==> config.mk <==
export PLATFORM = ihp-sg13g2
export DESIGN_NAME = traffic_phase_ctrl
export DESIGN_NICKNAME = d
export VERILOG_FILES = /design/src/rtl/traffic_phase_ctrl.sv
export SDC_FILE = /design/constraint.sdc
export NUM_CORES = 1
export LEC_CHECK = 0
export BUFFER_PORTS_ARGS = -buffer_cell sg13g2_buf_2
export CAP_MARGIN = 25
export CORE_AREA = 22 22 85 88
export DETAILED_ROUTE_END_ITERATION = 10
export DIE_AREA = 0 0 107 110
export HOLD_SLACK_MARGIN = 0.03
export PLACE_DENSITY = 0.45
export SYNTH_ARGS = -nofsm -noshare
export SYNTH_HDL_FRONTEND = slang
export SYNTH_SLANG_ARGS = --single-unit
==> constraint.sdc <==
create_clock -name sys_clk -period 0.8 [get_ports sys_clk]
set_input_delay 0.12 -clock sys_clk [delete_from_list [all_inputs] [get_ports sys_clk]]
set_output_delay 0.12 -clock sys_clk [all_outputs]
set_load 0.01 [all_outputs]
==> src/rtl/traffic_phase_ctrl.sv <==
// rtl/traffic_phase_ctrl.sv - two-direction traffic phase FSM with pedestrian walk and emergency override
// Drives an external phase timer (clear/run/duration) and decodes lamps from registered state.
module traffic_phase_ctrl #(
  parameter logic [3:0] T_GREEN  = 4'd9,
  parameter logic [3:0] T_YELLOW = 4'd3,
  parameter logic [3:0] T_ALLRED = 4'd1,
  parameter logic [3:0] T_WALK   = 4'd6
) (
  input  logic       sys_clk,
  input  logic       reset,
  input  logic       timer_exp,
  input  logic       ped_req,
  input  logic       emerg,
  output logic       st_timer,
  output logic       repro,
  output logic [3:0] time_val,
  output logic [2:0] ns_light,
  output logic [2:0] ew_light,
  output logic       walk,
  output logic [2:0] phase
);

  typedef enum logic [2:0] {
    NS_G = 3'd0,
    NS_Y = 3'd1,
    AR1  = 3'd2,
    EW_G = 3'd3,
    EW_Y = 3'd4,
    AR2  = 3'd5,
    WALK = 3'd6,
    EMG  = 3'd7
  } state_t;

  localparam logic [2:0] LAMP_R = 3'b100;
  localparam logic [2:0] LAMP_Y = 3'b010;
  localparam logic [2:0] LAMP_G = 3'b001;

  state_t state_q, state_d;
  logic   arm_q, arm_d;
  logic   ped_pend_q, ped_pend_d;
  logic   nxt_dir_q, nxt_dir_d;  // 0: NS_G follows the walk, 1: EW_G follows

  always_ff @(posedge sys_clk or posedge reset) begin
    if (reset) begin
      state_q    <= AR2;
      arm_q      <= 1'b1;
      ped_pend_q <= 1'b0;
      nxt_dir_q  <= 1'b0;
    end else begin
      state_q    <= state_d;
      arm_q      <= arm_d;
      ped_pend_q <= ped_pend_d;
      nxt_dir_q  <= nxt_dir_d;
    end
  end

  always_comb begin
    state_d    = state_q;
    arm_d      = 1'b0;
    ped_pend_d = ped_pend_q | ped_req;
    nxt_dir_d  = nxt_dir_q;
    if (emerg) begin
      state_d = EMG;
      arm_d   = (state_q != EMG);
    end else if (state_q == EMG) begin
      state_d   = AR2;
      arm_d     = 1'b1;
      nxt_dir_d = 1'b0;
    end else if (!arm_q && timer_exp) begin
      arm_d = 1'b1;
      case (state_q)
        NS_G: state_d = NS_Y;
        NS_Y: begin
          state_d   = AR1;
          nxt_dir_d = 1'b1;
        end
        AR1: begin
          if (ped_pend_q) begin
            state_d    = WALK;
            ped_pend_d = 1'b0;
          end else begin
            state_d = EW_G;
          end
        end
        EW_G: state_d = EW_Y;
        EW_Y: begin
          state_d   = AR2;
          nxt_dir_d = 1'b0;
        end
        AR2: begin
          if (ped_pend_q) begin
            state_d    = WALK;
            ped_pend_d = 1'b0;
          end else begin
            state_d = NS_G;
          end
        end
        WALK:    state_d = nxt_dir_q ? EW_G : NS_G;
        default: state_d = state_q;
      endcase
    end
  end

  always_comb begin
    repro    = arm_q | (state_q == EMG);
    st_timer = !arm_q && (state_q != EMG);
    phase    = state_q;
    walk     = 1'b0;
    ns_light = LAMP_R;
    ew_light = LAMP_R;
    time_val = 4'd0;
    case (state_q)
      NS_G: begin
        ns_light = LAMP_G;
        time_val = T_GREEN;
      end
      NS_Y: begin
        ns_light = LAMP_Y;
        time_val = T_YELLOW;
      end
      EW_G: begin
        ew_light = LAMP_G;
        time_val = T_GREEN;
      end
      EW_Y: begin
        ew_light = LAMP_Y;
        time_val = T_YELLOW;
      end
      AR1, AR2: time_val = T_ALLRED;
      WALK: begin
        walk     = 1'b1;
        time_val = T_WALK;
      end
      default: time_val = 4'd0;
    endcase
  end

endmodule
==> results of run 1 <==
-- logic make-up (layout without fill, tap and decap cells) --
group | count (synthesis) | count (layout) | synth area share (%)
xor+xnor | 1 | 1 | 1.74
simple gates | 28 | 28 | 30.2
compound gates | 17 | 17 | 19.3
buf+inv | 9 | 49 | 11.5
flops | 6 | 6 | 35.1
mux | 1 | 1 | 2.17
-- timing repair --
| item | CTS | global route |
|---|---|---|
| endpoints found under the hold margin | 0 | 0 |
| hold buffers | 0 | 0 |
| pin swaps | 5 | 6 |
| setup buffers | 8 | 6 |
| resized for setup | 13 | 16 |
| endpoints found under the setup margin | 16 | 19 |
-- synth_stat cells (all sizes together) --
library cell   n  share of area (%)
o21ai          7                7.6
a21oi          7                7.6
xnor2          1                1.7
nand2          5                4.8
dfrbpq         6                 35
nor2          11                 10
nor3           5                6.3
buf            4                8.2
nand2b         1                1.7
and2           3                3.3
or2            1                1.3
mux2           1                2.2
a21o           1                1.5
nor2b          1                1.1
nor4           1                1.3
inv            5                3.3
a22oi          2                2.6
-- area by class of cell --
cell class / instances / share of cell area (%)
timing repair buffer: 41 / 35.0
clock buffer: 3 / 2.11
sequential: 6 / 23.2
inverter: 5 / 2.39
multi-input combinational: 47 / 37.3
-- power groups by stage --
stage | Sequential [mW] | Clock, mW | Combinational, mW
after detailed placement | 0.447 | 0 | 0.183
after global placement | 0.447 | 0 | 0.184
after global routing | 0.448 | 0.160 | 0.288
after floorplan | 0.442 | 0 | 0.123
after CTS | 0.446 | 0.147 | 0.213
final | 0.446 | 0.145 | 0.263
-- through the flow --
step                setup WS (ns)  hold slack (ns)  instances
floorplan                  0.0495            0.173         62
global placement          0.00387            0.296         85
detailed placement         0.0168            0.298         85
CTS                       -0.0587            0.144         96
global route               -0.121            0.146        102
finish                    -0.0759            0.147        102
-- final timing paths --
check / slack [ns] / cells after the start / from / endpoint
setup / recovery: -0.08 / 7 / phase[2] / ped_pend_q
hold / removal: 0.15 / 3 / ped_req / ped_pend_q
setup reg to reg: -0.08 / 7 / phase[2] / ped_pend_q
hold reg to reg: 0.32 / 2 / nxt_dir_q / nxt_dir_q
max in group asynchronous: 0.45 / 2 / reset / arm_q
min in group asynchronous: 0.32 / 2 / reset / phase[1]
-- flip-flops by register name, summed over array words and instances (netlist names) --
| name | count |
|---|---|
| phase | 3 |
| arm_q | 1 |
| ped_pend_q | 1 |
| nxt_dir_q | 1 |
-- tightest hold or removal path, delay by kind of cell --
family	cells	cell delay [ns]
AOI/OAI and AO/OA	1	0.03
buffers and inverters	1	0.06
and+or+nand+nor	1	0.05
-- layer usage --
layer	vias to the layer above	GRT usage (%)	part of all wire [%]
Metal5	-	0	0
Metal4	0	0	0.27
Metal3	6	4.33	41
Metal2	226	6.33	58
Metal1	293	-	-
-- cell usage in the layout (no fill, tap or decap) --
cell,synthesis,layout
nor2_2,2,6
and2_2,0,1
nor3_1,4,3
a21o_1,1,1
nand2_1,4,2
buf_2,0,26
nand2b_2,1,1
buf_1,1,10
inv_2,0,2
buf_4,1,2
or2_2,1,1
nand2_2,1,3
xnor2_1,1,1
inv_1,5,3
buf_8,2,6
nor2_1,9,5
o21ai_1,7,7
dfrbpq_1,6,3
and2_1,3,2
nor2b_2,0,1
a21oi_1,7,7
mux2_1,1,1
dfrbpq_2,0,3
a22oi_1,2,2
nor4_1,1,1
nor3_2,1,2
==> flow_summary.json, run 1 <==
{
  "ir_drop_mv": 3.59,
  "taps": 0,
  "cp_slowest_cell": "dfrbpq_2",
  "fin_crit_ns": 0.876,
  "drv_cap": 0,
  "totalPowerFinal_uw": 855,
  "worst_skew_pair.late_latency_ns": 0.15,
  "antenna_left": 0,
  "num_vias": 525,
  "cts_sinks": 6,
  "rsz0062_at_grt": "yes",
  "slew_violations": 0,
  "syn_inst": 62,
  "tritoncts": "done",
  "required_ns": 0.82,
  "yosys_warnings": 1,
  "fillers": 294,
  "routed_wirelength_um": 2250,
  "io_buffer_count": 20,
  "crit_path_end_kind": "register",
  "grt_first_pass_wirelength_um": 3290,
  "initial_utilization_pct": 20.7,
  "placed_area_mm2": 0.00100,
  "wl_per_cell_um": 22.0,
  "worst_setup_path_start_kind": "register",
  "utilization_pct": 31.9,
  "crit_type": "reg2reg",
  "overflow": 0,
  "fp.coreArea_mm2": 0.00404,
  "max-slew-margin-rel_pct": 92.5,
  "violations": "negative setup slack",
  "critical_path.max_fanout": 7,
  "dieWidth_um": 107,
  "diodes": 0,
  "metal2Wirelength_um": 1310,
  "path_delay_family": "buffers and inverters",
  "worstPathArrival_ns": 0.90,
  "setup_viol": 12,
  "path_clk_slew_ns": 0.04,
  "finalClockSkew_ns": 0.00355,
  "hpwl_um": 1650,
  "fp.dieArea_mm2": 0.0118,
  "final_nets": 109,
  "cts_buffers": 3,
  "drc": 0,
  "initialDrtViolationCount": 29,
  "slowest_delay_ns": 0.22,
  "swShare_pct": 24.9,
  "ys_ff_latch": 6,
  "cts_root_buf": "buf_2",
  "stdcell_area_mm2": 0.00129,
  "grt_pass1_vias": 535,
  "p_per_area_mw_per_mm2": 663,
  "die-height_um": 110,
  "drive_above_1_share_pct": 52.9,
  "grt_start_max_net_pins": 9,
  "fin_ws_ns": -0.0759,
  "area_delta_synth_final_pct": 54.2,
  "outcome": "finished with violations",
  "place.gp.congestion": 0.480,
  "drt_pass1_iterations": 2,
  "multiInputGateArea_um2": 481,
  "tightest_slew_ns": 0.188,
  "synth_nets": 67,
  "path_buf_inv": 3,
  "viasPerCell": 5.15,
  "hold_class": "in2reg",
  "syn-cell-area_um2": 836,
  "htreeDepth": 1,
  "pwr-share-seq_pct": 52.2,
  "track_usage_pct": 2.61,
  "antenna_found_initial": 0,
  "path_common_cell": "buf_8",
  "regArea_um2": 299,
  "ys_types": 22,
  "p_int_uw": 642,
  "period_share_pct": 109,
  "p_leak_nw": 178,
  "yosysSeqAreaShare_pct": 35.1,
  "clk_path_buf_depth": 2,
  "routed-wl-metal4_um": 6,
  "path_cells": "buf_2, buf_8, buf_8, nor2_2, a22oi_1, nor3_2, a21oi_1",
  "drv_fanout": 0,
  "avgSynthCellArea_um2": 13.5,
  "pwr-share-comb_pct": 30.8,
  "max_freq_ghz": 1.14,
  "switchingPower_uw": 213,
  "finalHoldViolations": 0,
  "placementRows": 17,
  "num_io_pins": 21,
  "fin_tns_setup_ns": -0.497,
  "wl_metal3_um": 933,
  "clkPwrFrac_pct": 17.0
}
(Power assumes the default switching activity.)
==> run 2, diff against run 1 <==
Settings changed: REMOVE_ABC_BUFFERS set to 1.
==> run 2 against run 1 <==
The run still ends with negative setup slack unresolved. Non-clock buffer count is 1 lower. Via count is 0.76% higher. Clock-buffer cell count did not move. Clock power about the same. First-iteration DRC count shrank 10%. Total power fell by 1.4%. Sequential share of layout area grew 1.2 points. Maximum frequency grew 1.2%. Die area stayed put. Clock skew rose by 0.0025 ns. Critical path type is now reg2out.
==> flow_summary.json, run 2 (synthesized netlist as in run 1, its figures left out) <==
{
  "overflow": 0,
  "initialDrtViolationCount": 26,
  "viasPerCell": 5.24,
  "path_buf_inv": 2,
  "num_io_pins": 21,
  "critical_path.max_fanout": 4,
  "area_delta_synth_final_pct": 46.9,
  "drt_pass1_iterations": 4,
  "wl_per_cell_um": 22.7,
  "wl_metal3_um": 1210,
  "die-height_um": 110,
  "slew_violations": 0,
  "drv_fanout": 0,
  "drc": 0,
  "fp.coreArea_mm2": 0.00404,
  "period_share_pct": 108,
  "fillers": 297,
  "routed_wirelength_um": 2300,
  "r2r-start": "phase[2]",
  "antenna_left": 0,
  "antenna_found_initial": 0,
  "cts_buffers": 3,
  "cts_sinks": 6,
  "cp_num_cells": 5,
  "final_common_cell": "buf_2",
  "rsz0062_at_grt": "yes",
  "p_leak_nw": 179,
  "placementRows": 17,
  "setup_viol": 12,
  "finalClockSkew_ns": 0.00600,
  "slowest_delay_ns": 0.20,
  "r2r_slack_ns": -0.05,
  "clk_path_buf_depth": 2,
  "grt_start_max_net_pins": 9,
  "cts_root_buf": "buf_2",
  "htreeDepth": 1,
  "fp.dieArea_mm2": 0.0118,
  "required_ns": 0.68,
  "drive_above_1_share_pct": 47.5,
  "crit_type": "reg2out",
  "crit_path_end_kind": "output pin",
  "hold_buffers": 0,
  "r2r_cells": 7,
  "top_layer_used": "Metal4",
  "finalHoldViolations": 0,
  "tritoncts": "done",
  "max_freq_ghz": 1.15,
  "ir_drop_mv": 3.69,
  "final_nets": 108,
  "p_per_area_mw_per_mm2": 686,
  "diodes": 0,
  "startpoint": "phase[2]",
  "initial_utilization_pct": 20.7,
  "path_delay_family": "simple AND/OR/NAND/NOR gates",
  "violations": "negative setup slack",
  "outcome": "finished with violations",
  "dieWidth_um": 107,
  "grt_first_pass_wirelength_um": 3610,
  "drv_cap": 0,
  "totalPowerFinal_uw": 843,
  "fin_crit_ns": 0.866,
  "tightest_slew_ns": 0.183,
  "placed_area_mm2": 0.00103,
  "track_usage_pct": 2.90,
  "hold_class": "in2reg",
  "stdcell_area_mm2": 0.00123,
  "setup.worst_path.end": "ew_light[2]",
  "metal2Wirelength_um": 1070,
  "path_cells": "buf_8, and2_1, and2_1, nor2_2, buf_2",
  "r2r-end": "ped_pend_q",
  "routed-wl-metal4_um": 8,
  "grt_pass1_vias": 573,
  "path_common_cell": "and2_1",
  "worstPathArrival_ns": 0.75,
  "largest_reg_flops": 3,
  "fin_ws_ns": -0.0658,
  "cp_slowest_cell": "dfrbpq_2",
  "worst_setup_path_start_kind": "register",
  "place.gp.congestion": 0.524,
  "worst_skew_pair.late_latency_ns": 0.15,
  "taps": 0,
  "path_clk_slew_ns": 0.04,
  "num_vias": 529,
  "io_buffer_count": 20,
  "final_cell_mix": "buf_2 (25), buf_1 (14), o21ai_1 (7)",
  "hpwl_um": 1740,
  "max-slew-margin-rel_pct": 92.7
}
## run 2: cell types whose count changed in the layout (fill, tap and decap cells not counted), sizes merged
cell	previous run	this run
buf	44	43
## run 2: how the worst min path moves through the flow
stage	from	end	slack (ns)	cells after the start
floorplan	emerg	phase[2]	0.17	1
global placement	ped_req	ped_pend_q	0.29	3
detailed placement	ped_req	ped_pend_q	0.30	3
CTS	ped_req	ped_pend_q	0.15	3
global route	ped_req	ped_pend_q	0.15	3
finish	ped_req	ped_pend_q	0.15	3
## run 2: metal layers
layer | track usage (%) | vias to the layer above
Metal1 | - | 290
Metal2 | 6.25 | 237
Metal3 | 5.41 | 2
Metal4 | 0 | 0
Metal5 | 0 | -
## run 2: metrics by stage
step,util (%),setup TNS [ns],worst slack [ns],hold WS (ns),instances
after floorplan,-,-0.107,-0.0878,0.173,58
after global placement,25.6,0,0.0444,0.294,87
after detailed placement,25.6,0,0.0304,0.298,87
after CTS,28.6,-0.303,-0.0640,0.147,97
after global routing,30.4,-1.14,-0.124,0.151,101
final,30.4,-0.350,-0.0658,0.148,101
## run 2: power by group
part / internal (mW) / switching, mW / total [mW]
Clock: 0.0738 / 0.0740 / 0.148
Sequential: 0.428 / 0.0186 / 0.447
Combinational: 0.128 / 0.120 / 0.248
Total: 0.630 / 0.213 / 0.843
## run 2: layout make-up
| type | count | area, um^2 | area share, % |
|---|---|---|---|
| clock buffers | 3 | 27.2 | 2.22 |
| inverters | 5 | 30.8 | 2.51 |
| multi-input cells | 47 | 475 | 38.7 |
| flip-flops and latches | 6 | 299 | 24.4 |
| repair buffers | 40 | 396 | 32.2 |
## run 2: tightest hold or removal path, stage by stage
cell and delay (ns):
buf_2 0.05, nor2_1 0.03, a21oi_1 0.03
## run 2: repair_timing
| item | in CTS | in global routing |
|---|---|---|
| setup buffers | 7 | 7 |
| pin swaps | 3 | 5 |
| gates resized for setup | 10 | 9 |
| setup endpoints to repair | 12 | 18 |
==> run 3, diff against run 2 <==
Settings changed: CORE_AREA 22 22 85 88 to 18 18 81 84, DIE_AREA 0 0 107 110 to 0 0 99 102, SETUP_SLACK_MARGIN set to 0.4.
==> run 3 against run 2 <==
Sequential power barely moved. Final cell count is 2.0% higher. Via count is 6.2% higher. Clock skew fell by 0.0052 ns. Critical path type unchanged. Maximum frequency grew 2.4%. Cell area increased by 6.1%. Sequential share of layout area shrank 1.4 points. Setup slack better by 0.020 ns. The flow still finishes with violations (negative setup slack). Largest power group unchanged. Non-clock buffer count up 2. Die area decreased by 14%. Sequential cell count unchanged.
==> flow_summary.json, run 3 (synthesized netlist as in run 1, its figures left out) <==
{
  "wl_per_cell_um": 22.3,
  "critical_path.max_fanout": 5,
  "max-slew-margin-rel_pct": 92.8,
  "cp_slowest_cell": "dfrbpq_2",
  "metal3_usage_pct": 4.98,
  "outcome": "finished with violations",
  "htreeDepth": 1,
  "pwr-share-comb_pct": 30.7,
  "routed_wirelength_um": 2290,
  "p_leak_nw": 175,
  "pwr-share-seq_pct": 52.3,
  "fp.coreArea_mm2": 0.00401,
  "stdcell_area_mm2": 0.00130,
  "antenna_left": 0,
  "final_common_cell": "buf_2",
  "slew_violations": 0,
  "io_buffer_count": 20,
  "instances_no_fill": 103,
  "track_usage_pct": 3.25,
  "crit_path_end_kind": "output pin",
  "tritoncts": "done",
  "path_delay_family": "buffers and inverters",
  "overflow": 0,
  "tightest_slew_ns": 0.181,
  "num_vias": 562,
  "hold_class": "in2reg",
  "required_ns": 0.68,
  "clkPwrFrac_pct": 17.0,
  "path_common_cell": "buf_1",
  "drc": 0,
  "cts_root_buf": "buf_2",
  "placed_area_mm2": 0.00100,
  "max_freq_ghz": 1.18,
  "crit_type": "reg2out",
  "diodes": 0,
  "fin_ws_ns": -0.0454,
  "slowest_delay_ns": 0.20,
  "r2r_slack_ns": -0.04,
  "fp.dieArea_mm2": 0.0101,
  "worst_skew_pair.late_latency_ns": 0.15,
  "grt_busiest_layer": "Metal2",
  "ir_drop_mv": 9.25,
  "r2r-end": "phase[0]",
  "r2r-start": "phase[2]",
  "grt_util_metal4_pct": 0,
  "cp_num_cells": 4,
  "drv_cap": 0,
  "clk_path_buf_depth": 2,
  "dieWidth_um": 99,
  "placementRows": 17,
  "final_nets": 110,
  "min_from": "ped_req",
  "largest_reg_flops": 3,
  "drt_pass1_iterations": 4,
  "drive_above_1_share_pct": 55.3,
  "drv_fanout": 0,
  "initialDrtViolationCount": 25,
  "rsz0062_at_grt": "yes",
  "fillers": 286,
  "grt_use_metal2_pct": 8.37,
  "finalClockSkew_ns": 0.000794,
  "initial_utilization_pct": 20.9,
  "die-height_um": 102,
  "worst_setup_path_start_kind": "register",
  "period_share_pct": 106,
  "worstPathArrival_ns": 0.73,
  "place.gp.congestion": 0.501,
  "path_buf_inv": 3,
  "r2r_cells": 6,
  "startpoint": "phase[2]",
  "hold_buffers": 0,
  "p_per_area_mw_per_mm2": 657,
  "swShare_pct": 25.6,
  "taps": 0,
  "antenna_found_initial": 0,
  "grt_first_pass_wirelength_um": 3480,
  "p_int_uw": 636,
  "path_cells": "nand2b_2, buf_1, buf_1, buf_2",
  "fin_crit_ns": 0.845,
  "path_clk_slew_ns": 0.04,
  "cts_sinks": 6,
  "area_delta_synth_final_pct": 55.7,
  "setup.worst_path.end": "time_val[0]",
  "setup_viol": 11,
  "hpwl_um": 1590,
  "final_cell_mix": "buf_2 (25), buf_1 (14), o21ai_1 (7), nor2_2 (7), a21oi_1 (6)",
  "grt_pass1_vias": 557,
  "num_io_pins": 21,
  "violations": "negative setup slack",
  "hold_slack_ns": 0.141,
  "totalPowerFinal_uw": 855,
  "switchingPower_uw": 219,
  "dp_cells": 85,
  "viasPerCell": 5.46,
  "finalHoldViolations": 0,
  "cts_buffers": 3,
  "grt_start_max_net_pins": 9
}
-- run 3: final cells by class --
class	count	area, um^2	area share, %
multi-input cells	47	504	38.7
clock buffers	3	27.2	2.09
inverters	5	38.1	2.92
repair buffers	42	434	33.3
flip-flops and latches	6	299	23.0
-- run 3: metrics by stage --
| step | TNS, ns | setup WS, ns | util [%] |
|---|---|---|---|
| floorplan | -0.107 | -0.0878 | - |
| global placement | 0 | 0.0243 | 25.0 |
| detailed placement | 0 | 0.00119 | 25.0 |
| CTS | -0.260 | -0.0582 | 29.3 |
| global route | -1.37 | -0.115 | 32.5 |
| finish | -0.350 | -0.0454 | 32.5 |
-- run 3: repair_timing --
item                                    4_1_cts  5_1_grt
setup buffers                                 9        6
gates resized for setup                      21       11
endpoints found under the setup margin       22       22
pin swaps                                     8        6
-- run 3: worst min-delay path by stage --
stage | endpoint | slack, ns | depth (start not counted)
after floorplan | phase[2] | 0.17 | 1
after global placement | ped_pend_q | 0.29 | 3
after detailed placement | ped_pend_q | 0.29 | 3
after CTS | ped_pend_q | 0.14 | 3
after global routing | ped_pend_q | 0.14 | 3
final | ped_pend_q | 0.14 | 3
-- run 3: worst register-to-register path: stages, from the launching register on --
cell	delay, ns
dfrbpq_2	0.20
buf_4	0.08
buf_8	0.07
or2_2	0.13
a21oi_2	0.07
nor3_1	0.04
nor3_1	0.10
-- run 3: power groups by stage --
stage	Sequential (mW)	Clock, mW	Combinational (mW)
6_report	0.447	0.145	0.263
5_1_grt	0.451	0.171	0.286
4_1_cts	0.446	0.149	0.212
3_5_place_dp	0.445	0	0.181
3_3_place_gp	0.446	0	0.179
2_1_floorplan	0.452	0	0.0920
-- run 3: routing by layer --
metal,vias to the layer above,wire length [um]
Metal1,293,-
Metal2,255,1280
Metal3,14,938
Metal4,0,79
Metal5,-,0
